--- src/rtl/mem_arbiter.sv ---
// Two-port arbiter sharing one data RAM between the pipeline MEM stage (A) and a loader/debug port (B).
// Define MEM_ARB_FIXED_PRIO_EN to make port A win every simultaneous request instead of round-robin.
module mem_arbiter #(
  parameter int ACC_CYCLES = 1
) (
  input  logic        clk,
  input  logic        CLR,
  input  logic        a_req,
  input  logic [31:0] a_addr,
  input  logic [31:0] a_wdata,
  input  logic        a_we,
  input  logic        a_byte,
  input  logic        a_half,
  input  logic        a_uext,
  output logic        a_ack,
  output logic [31:0] a_rdata,
  output logic        a_err,
  output logic        a_stall,
  input  logic        b_req,
  input  logic [31:0] b_addr,
  input  logic [31:0] b_wdata,
  input  logic        b_we,
  input  logic        b_byte,
  input  logic        b_half,
  input  logic        b_uext,
  output logic        b_ack,
  output logic [31:0] b_rdata,
  output logic        b_err,
  output logic [31:0] ram_addr,
  output logic [31:0] ram_din,
  output logic        ram_we,
  output logic        ram_byte,
  output logic        ram_half,
  output logic        ram_uext,
  input  logic [31:0] ram_dout
);

  typedef enum logic [0:0] {IDLE = 1'b0, BUSY = 1'b1} state_e;
  localparam logic [1:0] CNT_INIT = 2'(ACC_CYCLES - 1);

  state_e      state_q, state_d;
  logic [1:0]  cnt_q, cnt_d;
  logic        last_grant_q, last_grant_d;
  logic [31:0] addr_q, addr_d;
  logic [31:0] wdata_q, wdata_d;
  logic        we_q, we_d;
  logic        byte_q, byte_d;
  logic        half_q, half_d;
  logic        uext_q, uext_d;
  logic        err_q, err_d;
  logic        winner_s;

  // byte wins over half; a word needs both low address bits clear, a half needs bit 0 clear
  function automatic logic misaligned(input logic [1:0] lsb, input logic sz_byte, input logic sz_half);
    logic word_s;
    word_s     = ~sz_byte & ~sz_half;
    misaligned = (sz_half & ~sz_byte & lsb[0]) | (word_s & (lsb != 2'b00));
  endfunction

  always_ff @(posedge clk) begin
    if (CLR) begin
      state_q      <= IDLE;
      cnt_q        <= 2'd0;
      last_grant_q <= 1'b1;
      addr_q       <= 32'd0;
      wdata_q      <= 32'd0;
      we_q         <= 1'b0;
      byte_q       <= 1'b0;
      half_q       <= 1'b0;
      uext_q       <= 1'b0;
      err_q        <= 1'b0;
    end else begin
      state_q      <= state_d;
      cnt_q        <= cnt_d;
      last_grant_q <= last_grant_d;
      addr_q       <= addr_d;
      wdata_q      <= wdata_d;
      we_q         <= we_d;
      byte_q       <= byte_d;
      half_q       <= half_d;
      uext_q       <= uext_d;
      err_q        <= err_d;
    end
  end

  always_comb begin
    state_d      = state_q;
    cnt_d        = cnt_q;
    last_grant_d = last_grant_q;
    addr_d       = addr_q;
    wdata_d      = wdata_q;
    we_d         = we_q;
    byte_d       = byte_q;
    half_d       = half_q;
    uext_d       = uext_q;
    err_d        = err_q;
    winner_s     = last_grant_q;
    case (state_q)
      IDLE: begin
        if (a_req || b_req) begin
          if (a_req && b_req) begin
`ifdef MEM_ARB_FIXED_PRIO_EN
            winner_s = 1'b0;
`else
            winner_s = ~last_grant_q;
`endif
          end else begin
            winner_s = b_req;
          end
          state_d      = BUSY;
          cnt_d        = CNT_INIT;
          last_grant_d = winner_s;
          if (winner_s) begin
            addr_d  = b_addr;
            wdata_d = b_wdata;
            we_d    = b_we;
            byte_d  = b_byte;
            half_d  = b_half & ~b_byte;
            uext_d  = b_uext;
            err_d   = misaligned(b_addr[1:0], b_byte, b_half);
          end else begin
            addr_d  = a_addr;
            wdata_d = a_wdata;
            we_d    = a_we;
            byte_d  = a_byte;
            half_d  = a_half & ~a_byte;
            uext_d  = a_uext;
            err_d   = misaligned(a_addr[1:0], a_byte, a_half);
          end
        end else begin
          state_d = IDLE;
        end
      end
      BUSY: begin
        if (cnt_q != 2'd0) begin
          cnt_d = cnt_q - 2'd1;
        end else begin
          state_d = IDLE;
        end
      end
      default: state_d = IDLE;
    endcase
  end

  // completion is suppressed while CLR is high so an aborted access never writes or acks
  always_comb begin
    ram_addr = 32'd0;
    ram_din  = 32'd0;
    ram_we   = 1'b0;
    ram_byte = 1'b0;
    ram_half = 1'b0;
    ram_uext = 1'b0;
    a_ack    = 1'b0;
    a_err    = 1'b0;
    a_rdata  = 32'd0;
    b_ack    = 1'b0;
    b_err    = 1'b0;
    b_rdata  = 32'd0;
    if (state_q == BUSY) begin
      ram_addr = addr_q;
      ram_din  = wdata_q;
      ram_byte = byte_q;
      ram_half = half_q;
      ram_uext = uext_q;
      if ((cnt_q == 2'd0) && !CLR) begin
        ram_we = we_q & ~err_q;
        if (last_grant_q) begin
          b_ack   = 1'b1;
          b_err   = err_q;
          b_rdata = (we_q || err_q) ? 32'd0 : ram_dout;
        end else begin
          a_ack   = 1'b1;
          a_err   = err_q;
          a_rdata = (we_q || err_q) ? 32'd0 : ram_dout;
        end
      end else begin
        ram_we = 1'b0;
      end
    end else begin
      ram_we = 1'b0;
    end
  end

  assign a_stall = a_req & ~a_ack;

endmodule

--- config.mk ---
export PLATFORM = ihp-sg13g2
export DESIGN_NAME = mem_arbiter
export DESIGN_NICKNAME = d
export VERILOG_FILES = /design/src/rtl/mem_arbiter.sv
export SDC_FILE = /design/constraint.sdc
export NUM_CORES = 1
export LEC_CHECK = 0
export BUFFER_PORTS_ARGS = -buffer_cell sg13g2_buf_2
export CORE_ASPECT_RATIO = 0.9
export CORE_MARGIN = 20
export CORE_UTILIZATION = 47
export CTS_BUF_LIST = sg13g2_buf_4
export CTS_CLUSTER_SIZE = 5
export DETAILED_ROUTE_END_ITERATION = 8
export GPL_ROUTABILITY_DRIVEN = 0
export HOLD_SLACK_MARGIN = 0.05
export PLACE_DENSITY_LB_ADDON = 0.3
export SLEW_MARGIN = 20
export SYNTH_ARGS = -nofsm -noshare
export SYNTH_HDL_FRONTEND = slang
export SYNTH_SLANG_ARGS = --single-unit
--- constraint.sdc ---
create_clock -name clk -period 1.2 [get_ports clk]
set_input_delay 0.06 -clock clk [delete_from_list [all_inputs] [get_ports clk]]
set_output_delay 0.06 -clock clk [all_outputs]
set_load 0.005 [all_outputs]
-- Yosys cells after proc, flatten, opt, wreduce, memory -nomap -nowiden
Index checks and enable logic that the tools add are counted.
- input port bits: 172
- flip-flop bits (word level): 73
- word-level logic and storage cells: 86
- reductions and logical operators: 11
- equality and inequality tests: 2
- muxes and demuxes: 42
- bitwise operators: 20
- add/sub/neg operators: 1
- operators with widths (operator ; count):
    2-to-1 mux 32 bit ; 11
    2-to-1 mux 1 bit ; 27
    bitwise AND 1 bit ; 10
    inverter 1 bit ; 8
    nonzero test 2 bit ; 3
    2-to-1 mux 2 bit ; 2
    one-hot mux 2 bit (2 select lines) ; 1
    AND reduction 2 bit ; 2
    logical AND 1 bit ; 2
    zero test 2 bit ; 1
    logical OR 1 bit ; 2
    != test 2 x 1 -> 1 bit, second input constant ; 1
    != test 2 bit, second input constant ; 1
    bitwise OR 1 bit ; 2
    one-hot mux 1 bit (2 select lines) ; 1
    subtractor 2 x 1 -> 2 bit, second input constant ; 1
    zero test 1 bit ; 1

-- Depth between registers and ports, before layout
Gate-level depths: netlist (run 1).
- depth after elaboration: 6
- gate-level depth with buffers: 7

-- Least setup slack after synthesis (run 1)
No wires, ideal clock.
- kind: reg-to-reg
- start point: register last_grant_q
- end point: register addr_q[10]
- setup time: 0.125 ns
- clock period less this slack: 0.844 ns
- required time: 1.075 ns
- path slack: 0.356 ns
- data arrival time: 0.719 ns
- stages on the path, launching flop included: 8
- cells stage by stage: dfrbpq_1 > nand2_2 > buf_8 > buf_8 > buf_4 > a21o_1 > o21ai_1 > a21oi_1
- word-level cells in the longest chain between the ends: 5
- ends and longest elaborated chain (item ; line ; RTL):
    from (decl) ; 43 ; logic last_grant_q, last_grant_d;
    from (signal assigned) ; 75 ; last_grant_q <= last_grant_d;
    inverter 1 bit ; 105 ; winner_s = ~last_grant_q;
    2-to-1 mux 1 bit ; 101 ; if (a_req && b_req) begin
    2-to-1 mux 1 bit ; 100 ; if (a_req || b_req) begin
    2-to-1 mux 1 bit ; 98 ; case (state_q)
    2-to-1 mux 32 bit ; 113 ; if (winner_s) begin
    to (signal assigned) ; 76 ; addr_q <= addr_d;
    to (decl) ; 44 ; logic [31:0] addr_q, addr_d;
No other way between the ends. The select of a mux whose other input is x is not followed.
A chain may end at the register's enable or synchronous reset.

-- Worst setup path after layout (run 1)
- start point: register cnt_q[1]
- end point: output b_rdata[9]
- word-level cells in the longest chain between the ends: 4
- ends and longest elaborated chain (item ; line ; RTL):
    from (decl) ; 42 ; logic [1:0] cnt_q, cnt_d;
    from (signal assigned) ; 74 ; cnt_q <= cnt_d;
    zero test 2 bit ; 165 ; if ((cnt_q == 2'd0) && !CLR) begin
    logical AND 1 bit ; 165 ;
    2-to-1 mux 32 bit ; 165 ;
    2-to-1 mux 32 bit ; 159 ; if (state_q == BUSY) begin
    to (decl) ; 27 ; output logic [31:0] b_rdata,
No other way between the ends.

==> metrics, run 1 <==
WP data arrival=1.32 ns; crit-path max FO=5; max-fanout violation count=1; CTS tree=done; DR DRC count=0; worst hold start=b_wdata[6]; vias in the first global route=6513; DRT antenna net count=0; R2R Path Start=state_q; unrepaired setup endpoints after global routing=yes; leading area contributor after synthesis=dfrbpq_1; Worst-Skew Late Latency=0.29 ns; CP Capture Type=output pin; Syn Area/Cell=14.2 µm²; DIE AREA=31000 µm²; crit path launch type=flip-flop; f_max=0.726 GHz; Final Hold Viols=0; Mapped Cells=613; grt ovf=0; Vias=7490; synth top area cells=dfrbpq_1 (41%), o21ai_1 (14%), a21o_1 (9.8%); Num CTS Buffers=17; hold worst-path end=wdata_q[6]; mean number of vias per cell=6.23; Finished Core Util=86.5%; Max Cap Viol=0; Synth Cell Area=8680 µm²; R2R depth=7; Die Y=169 µm; largest net degree at the start of global routing=17; dpl ws=-0.190 ns; initial DRC count=885; io pins=309; Detailed Place HPWL=22500 µm; Core Footprint=17800 µm²; Seq cells post-synth=73; failing checks=max-fanout violations, negative setup slack; Yosys cell types=28; sequential share of the synthesized area=41.2%; final setup violation count=75; Rel. slew slack=92.0%; Clock Sinks=73; PwrDens=425 nW/µm²; Routed WL=40300 µm; layout overhead on the synthesized area=77.7%; first-pass GRT wire length=49400 µm; commonest non-fill, non-tap cell in the layout=buf_2; share of Yosys cell area claimed by the top area cell type=41.2%; antenna cells=0; FP Rows=33; TritonRoute pass-1 iters=5; most frequent cells in the layout=buf_2 (326), o21ai_1 (135), dlygate4sd3_1 (130), buf_1 (75), tiehi (73); fin nets=1370; tap cells=0; share of cells above drive strength 1=37.1%; clock transition at the registers of the reported paths=0.04 ns; GRT Total Usage=14.3%; worst path required time=1.14 ns; hold path depth=3; Port Buffers=308; CTS Root Buffer Type=buf_4; R2R Path End=addr_q[5]; ys flop type=dfrbpq_1; Die X=183 µm; Worst-Margin Slew=0.200 ns; post-route setup slack=-0.178 ns; flop2flop setup slack=0 ns; H-tree levels=4; initial antenna violation count=0; Initial Util=48.6%; final max-slew violation count=0; Tmin final=1.38 ns; Final Skew=0.00936 ns; LEAKAGE=0.328 µW; final worst-path cycle share=115%; Clock Tree Buf Depth=2; status=finished, violations left; worst setup path class=flip-flop to output pin; hold crit path type=input port to flip-flop; Max VDD drop=18.4 mV; YS warnings=1; drt wl/cell=33.5 µm
how the worst max path moves through the flow:
stage            startpoint          end  slack, ns  cells past startpoint
2_1_floorplan  last_grant_q   addr_q[10]       0.36                      7
3_3_place_gp   last_grant_q  wdata_q[18]       0.10                      6
3_5_place_dp        state_q   wdata_q[6]      -0.19                      7
4_1_cts            cnt_q[1]      a_stall      -0.03                      7
5_1_grt            cnt_q[1]   b_rdata[9]      -0.25                      8
6_report           cnt_q[1]   b_rdata[9]      -0.18                      8
Yosys cell counts (5+ instances only):
library cell / count
and2_1: 69
a21o_1: 67
o21ai_1: 135
inv_1: 5
buf_4: 14
nand2_1: 35
buf_8: 6
buf_2: 27
a21oi_1: 69
dfrbpq_1: 73
nor2_1: 70
buf_1: 18
through the flow:
stage / setup TNS [ns] / cells / hold WS, ns / instance area (µm²) / power (µW)
5_1_grt: -11.93 / 1203 / 0.0548 / 15400 / 6770
4_1_cts: -0.264 / 1189 / 0.0504 / 14900 / 6230
6_report: -6.07 / 1203 / 0.0616 / 15400 / 6560
3_5_place_dp: -2.53 / 1029 / 0.254 / 12100 / 4810
2_1_floorplan: 0 / 685 / 0.178 / 9200 / 4320
3_3_place_gp: 0 / 1027 / 0.252 / 12100 / 4780
critical path: stages, from the launching register on:
cell and delay, ns:
dfrbpq_1 0.18, nand2b_2 0.12, nor3_2 0.14, nand2_2 0.13, buf_8 0.12, buf_1 0.08, buf_1 0.09, nor2_1 0.08
buf_2 0.11
layer usage:
metal   global-route usage, %  wire length, µm  vias up
Metal1                      -                -     3251
Metal2                   37.2            18600     3514
Metal3                   21.2            16400      718
Metal4                  0.789             5290        7
Metal5                      0               30        -
logic make-up after synthesis:
family,Yosys count,share of synthesized area (%)
buffers and inverters,71,8.70
other,1,0.0836
AND/OR/NAND/NOR,192,18.2
AO/OA/AOI/OAI,276,31.8
flip-flops,73,41.2
area by class of cell:
class                      instances  area (µm²)
fill                             562        2410
clock inverter                     7        38.1
multi-input combinational        468        4570
inverter                           6        47.2
sequential                        73        3580
tie                               73         530
clock buffer                      17         247
timing repair buffer             559        6410
registers in the layout, indices dropped and copies added (netlist names):
name	cells
last_grant_q	1
addr_q	32
uext_q	1
state_q	1
half_q	1
byte_q	1
cnt_q	2
wdata_q	32
err_q	1
we_q	1
power breakdown:
part           total, µW  switching (µW)  internal [µW]
sequential          3660            99.2           3560
clock               1180             641            534
combinational       1720             857            863
what timing repair did:
action	4_1_cts	5_1_grt
hold buffers	130	0
setup endpoints to repair	118	141
pin swaps	32	5
setup buffers	6	14
resized for setup	71	64
hold endpoints to repair	69	0
Power figures use the tool's default switching activity.
==> inputs of run 2 (changes only) <==
--- a/config.mk
+++ b/config.mk
@@ -15,6 +15,7 @@
 export GPL_ROUTABILITY_DRIVEN = 0
 export HOLD_SLACK_MARGIN = 0.05
 export PLACE_DENSITY_LB_ADDON = 0.3
+export REMOVE_ABC_BUFFERS = 1
 export SLEW_MARGIN = 20
 export SYNTH_ARGS = -nofsm -noshare
 export SYNTH_HDL_FRONTEND = slang
==> run 2 against run 1 <==
Compared with the run above: the flow still finishes with violations (max-fanout violations, negative setup slack); clock-buffer cell count did not move; hold slack improved by 0.0076 ns; largest cell class unchanged; core utilization is 2.0 points lower; largest power group unchanged; clock skew is essentially flat; highest routed layer unchanged; sequential cell count unchanged; non-clock buffer count shrank 5.
==> metrics, run 2 (same netlist as run 1, synthesis figures left out) <==
Routed WL=36200 µm; Rel. slew slack=91.3%; final setup violation count=23; Clock Sinks=73; final worst-path cycle share=108%; LEAKAGE=0.337 µW; Finished Core Util=84.5%; Num CTS Buffers=17; first-pass GRT wire length=51000 µm; Worst-Skew Late Latency=0.29 ns; Detailed Place HPWL=22500 µm; vias in the first global route=6678; max-fanout violation count=1; worst path required time=1.14 ns; commonest non-fill, non-tap cell in the layout=buf_2; antenna cells=0; unrepaired setup endpoints after global routing=yes; io pins=309; CP Capture Type=output pin; drt wl/cell=30.2 µm; post-route setup slack=-0.0996 ns; crit path launch type=flip-flop; hold crit path type=input port to flip-flop; status=finished, violations left; f_max=0.769 GHz; CTS Root Buffer Type=buf_4; grt ovf=0; Die X=183 µm; Final Skew=0.00946 ns; TritonRoute pass-1 iters=4; Min Hold Slack=0.0692 ns; share of cells above drive strength 1=35.6%; CTS tree=done; clock transition at the registers of the reported paths=0.04 ns; initial antenna violation count=0; initial DRC count=625; Port Buffers=308; placed cells=1037; Clock Tree Buf Depth=2; fill count=611; Die Y=169 µm; WP data arrival=1.24 ns; post-route cell area=15100 µm²; Vias=6957; largest net degree at the start of global routing=17; setup TNS=-0.425 ns; mean number of vias per cell=5.81; Tmin final=1.30 ns; DR DRC count=0; GRT Total Usage=14.8%; failing checks=max-fanout violations, negative setup slack; FP Rows=33; Final Hold Viols=0; final max-slew violation count=0; Worst-Margin Slew=0.218 ns; Core Footprint=17800 µm²; PwrDens=426 nW/µm²; Max VDD drop=27.9 mV; Top Registers=addr_q (32), wdata_q (32), cnt_q (2); Initial Util=48.6%; DIE AREA=31000 µm²; tap cells=0; Finished Layout Cells=1198; worst setup path class=flip-flop to output pin; H-tree levels=4; dpl cell area=12200 µm²; layout overhead on the synthesized area=73.7%; DRT antenna net count=0; fin nets=1365; most frequent cells in the layout=buf_2 (332), o21ai_1 (135), dlygate4sd3_1 (127), tiehi (73), dfrbpq_1 (72); crit-path max FO=8; Max Cap Viol=0
run 2: changes by cell type in the layout (fill, tap and decap cells not counted), sizes merged:
cell	previous run	this run
buf	446	443
dlygate4sd3	130	127
dlygate4sd2	0	1
run 2: worst paths after layout:
path                                    end  slack [ns]    startpoint  cells past startpoint
worst max-delay path            a_rdata[18]        -0.1          we_q                      5
worst min-delay path              addr_q[0]        0.07     a_addr[0]                      4
worst max register to register  wdata_q[23]        0.04  last_grant_q                      6
worst min register to register       byte_q        0.31        byte_q                      2
run 2: layer usage:
layer	share of wire [%]	vias up	wire [µm]	track usage, %
Metal1	-	3231	-	-
Metal2	52	3304	19000	39.7
Metal3	40	418	14600	20.9
Metal4	7.1	4	2560	0.775
Metal5	0.047	-	17	0
run 2: area by class of cell:
class                   count  area [µm²]  area share [%]
tie cells                  73         530            3.51
flip-flops and latches     73        3580            23.7
inverters                   6        47.2           0.313
clock buffers              17         247            1.64
clock inverters             7        38.1           0.253
repair buffers            554        6140            40.7
multi-input cells         468        4500            29.8
run 2: through the flow:
stage | setup slack [ns] | power [µW]
finish | -0.0996 | 6420
global route | -0.205 | 6630
CTS | -0.0594 | 6220
detailed placement | -0.00969 | 4830
global placement | 0.151 | 4810
floorplan | -1.32 | 4200
run 2: repair_timing:
item                                    in CTS  in global routing
gates cloned                                 0                  0
setup buffers                                7                  3
endpoints found under the setup margin     111                141
hold buffers                               128                  0
endpoints found under the hold margin       70                  0
gates resized for setup                     29                 72
pin swaps                                    3                  8
run 2: worst max-delay path, stage by stage, from the launching register on:
cell	delay, ns
dfrbpq_1	0.21
nor2_2	0.13
buf_1	0.20
nand2_1	0.20
nor2_2	0.12
buf_2	0.11
run 2: power breakdown:
part / total (µW) / switching (µW) / internal, µW
sequential: 3660 / 95.4 / 3560
clock: 1150 / 620 / 534
combinational: 1610 / 794 / 816
==> inputs of run 3 (changes only) <==
--- a/config.mk
+++ b/config.mk
@@ -6,9 +6,11 @@
 export NUM_CORES = 1
 export LEC_CHECK = 0
 export BUFFER_PORTS_ARGS = -buffer_cell sg13g2_buf_2
+export CELL_PAD_IN_SITES_DETAIL_PLACEMENT = 0
+export CELL_PAD_IN_SITES_GLOBAL_PLACEMENT = 1
 export CORE_ASPECT_RATIO = 0.9
 export CORE_MARGIN = 20
-export CORE_UTILIZATION = 47
+export CORE_UTILIZATION = 34
 export CTS_BUF_LIST = sg13g2_buf_4
 export CTS_CLUSTER_SIZE = 5
 export DETAILED_ROUTE_END_ITERATION = 8
==> run 3 against run 2 <==
Compared with the run above: hold slack better by 0.015 ns; cell count up 2.1%; non-clock buffer count rose by 25; wire length is 8.8% lower; highest routed layer is now Metal4; first-iteration DRC count decreased by 47%; register-to-register slack improved by 0.11 ns; sequential power barely moved; sequential cell count stayed put; the flow still finishes with violations (max-fanout violations, negative setup slack); clock skew fell by 0.0021 ns; worst setup slack better by 0.088 ns; global-route usage down 4.3 points; die area is 29% higher.
==> metrics, run 3 (same netlist as run 1, synthesis figures left out) <==
critical path's largest stage delay=0.18 ns; Rel. slew slack=92.6%; Die X=208 µm; vias in the first global route=6397; Initial Util=35.0%; most frequent CP cell=buf_8; Finished Layout Cells=1223; dpl cell area=12300 µm²; Detailed Place HPWL=24300 µm; Switching Power=1430 µW; post-route setup slack=-0.0118 ns; unrepaired setup endpoints after global routing=yes; LEAKAGE=0.711 µW; worst-path cell chain=nand2b_2 -> nor3_2 -> nand2b_1 -> buf_8 -> buf_8 -> nor2_1 -> buf_2; DIE AREA=39900 µm²; most frequent cells in the layout=buf_2 (334), dlygate4sd3_1 (137), o21ai_1 (135), buf_1 (83), tiehi (73); Worst-Skew Late Latency=0.29 ns; hold crit path type=input port to flip-flop; status=finished, violations left; grt ovf=0; worst path required time=1.14 ns; WP data arrival=1.15 ns; PwrDens=410 nW/µm²; Vias=6305; Gate power share=25.3%; f_max=0.825 GHz; Max Cap Viol=0; share of cells above drive strength 1=37.4%; internal power=4970 µW; Tmin final=1.21 ns; commonest non-fill, non-tap cell in the layout=buf_2; failing checks=max-fanout violations, negative setup slack; Routed WL=33000 µm; Num CTS Buffers=17; Finished Core Util=63.0%; Core Footprint=24800 µm²; Final Skew=0.00737 ns; DRT antenna net count=0; Sequential Power Share=57.0%; mean number of vias per cell=5.16; io pins=309; Worst-Margin Slew=0.185 ns; TritonRoute pass-1 iters=4; DR DRC count=0; Port Buffers=308; fin nets=1390; crit path launch type=flip-flop; initial antenna violation count=0; tap cells=0; CTS Root Buffer Type=buf_4; Storage cell area=3580 µm²; Die Y=192 µm; Worst path top cell family by delay=simple AND/OR/NAND/NOR gates; H-tree levels=4; R2R depth=7; clock group share of total power=17.6%; hold path depth=5; FP Rows=39; clock transition at the registers of the reported paths=0.04 ns; Worst path slowest cell=dfrbpq_1; CP Capture Type=output pin; placed cells=1043; CTS tree=done; final worst-path cycle share=101%; Clock Tree Buf Depth=2; max-fanout violation count=1; Top Registers=addr_q (32), wdata_q (32), cnt_q (2); crit-path max FO=8; multi-input gate area in the final layout=4590 µm²; final setup violation count=6; critical path depth=7; Max VDD drop=6.03 mV; post-route cell area=15600 µm²; Min Hold Slack=0.0841 ns; fill count=1306; final max-slew violation count=0; largest net degree at the start of global routing=17; drt wl/cell=27.0 µm; first-pass GRT wire length=46200 µm; Clock Sinks=73; layout overhead on the synthesized area=79.8%; Worst Path Buf+Inv=3; GRT Total Usage=10.4%; initial DRC count=332; flop2flop setup slack=0.15 ns; Final Hold Viols=0; Net Sw Frac=22.3%; antenna cells=0; worst setup path class=flip-flop to output pin
[run 3: cell count changes in the layout (fill, tap and decap cells not counted), sizes merged]
cell         before  now
buf             443  459
dlygate4sd2       1    0
dlygate4sd3     127  137
[run 3: power groups by stage]
stage                     Combinational, µW  Sequential (µW)  Clock, µW
after global placement                 1170             3690          0
after CTS                              1490             3650       1170
after global routing                   1760             3660       1260
after floorplan                         526             3670          0
after detailed placement               1180             3690          0
final                                  1620             3650       1130
[run 3: layer usage]
metal	track usage, %	up-vias	wire length [µm]
Metal5	0	-	0
Metal4	0.466	0	1190
Metal3	15.8	146	13500
Metal2	26.7	2868	18300
Metal1	-	3291	-
[run 3: through the flow]
stage	setup WS, ns	TNS (ns)	total power (µW)
final	-0.0118	-0.0312	6390
after global routing	-0.158	-8.50	6690
after CTS	-0.0266	-0.382	6300
after detailed placement	-0.0147	-0.0178	4870
after global placement	0.0616	0	4850
after floorplan	-1.32	-122.78	4200
[run 3: repair_timing]
| item | in CTS | in global routing |
|---|---|---|
| resized for setup | 31 | 92 |
| setup buffers | 7 | 12 |
| pin swaps | 2 | 30 |
| hold endpoints to repair | 71 | 1 |
| setup endpoints to repair | 99 | 104 |
| hold buffers | 136 | 1 |
[run 3: area by class of cell]
class	count	share of cell area, %
flip-flops and latches	73	22.9
repair buffers	579	42.1
tie cells	73	3.39
multi-input cells	468	29.4
clock inverters	7	0.244
inverters	6	0.384
clock buffers	17	1.58
[run 3: path summary, 6_finish.rpt]
check | to | from
max reg2reg | wdata_q[10] | state_q
min | err_q | b_byte
max | a_rdata[31] | cnt_q[1]
min reg2reg | byte_q | byte_q
[run 3: tightest hold or removal path: cells and delay by family]
family / cells / cell delay (ns)
compound gates: 2 / 0.11
simple gates: 2 / 0.12
buf+inv: 1 / 0.05
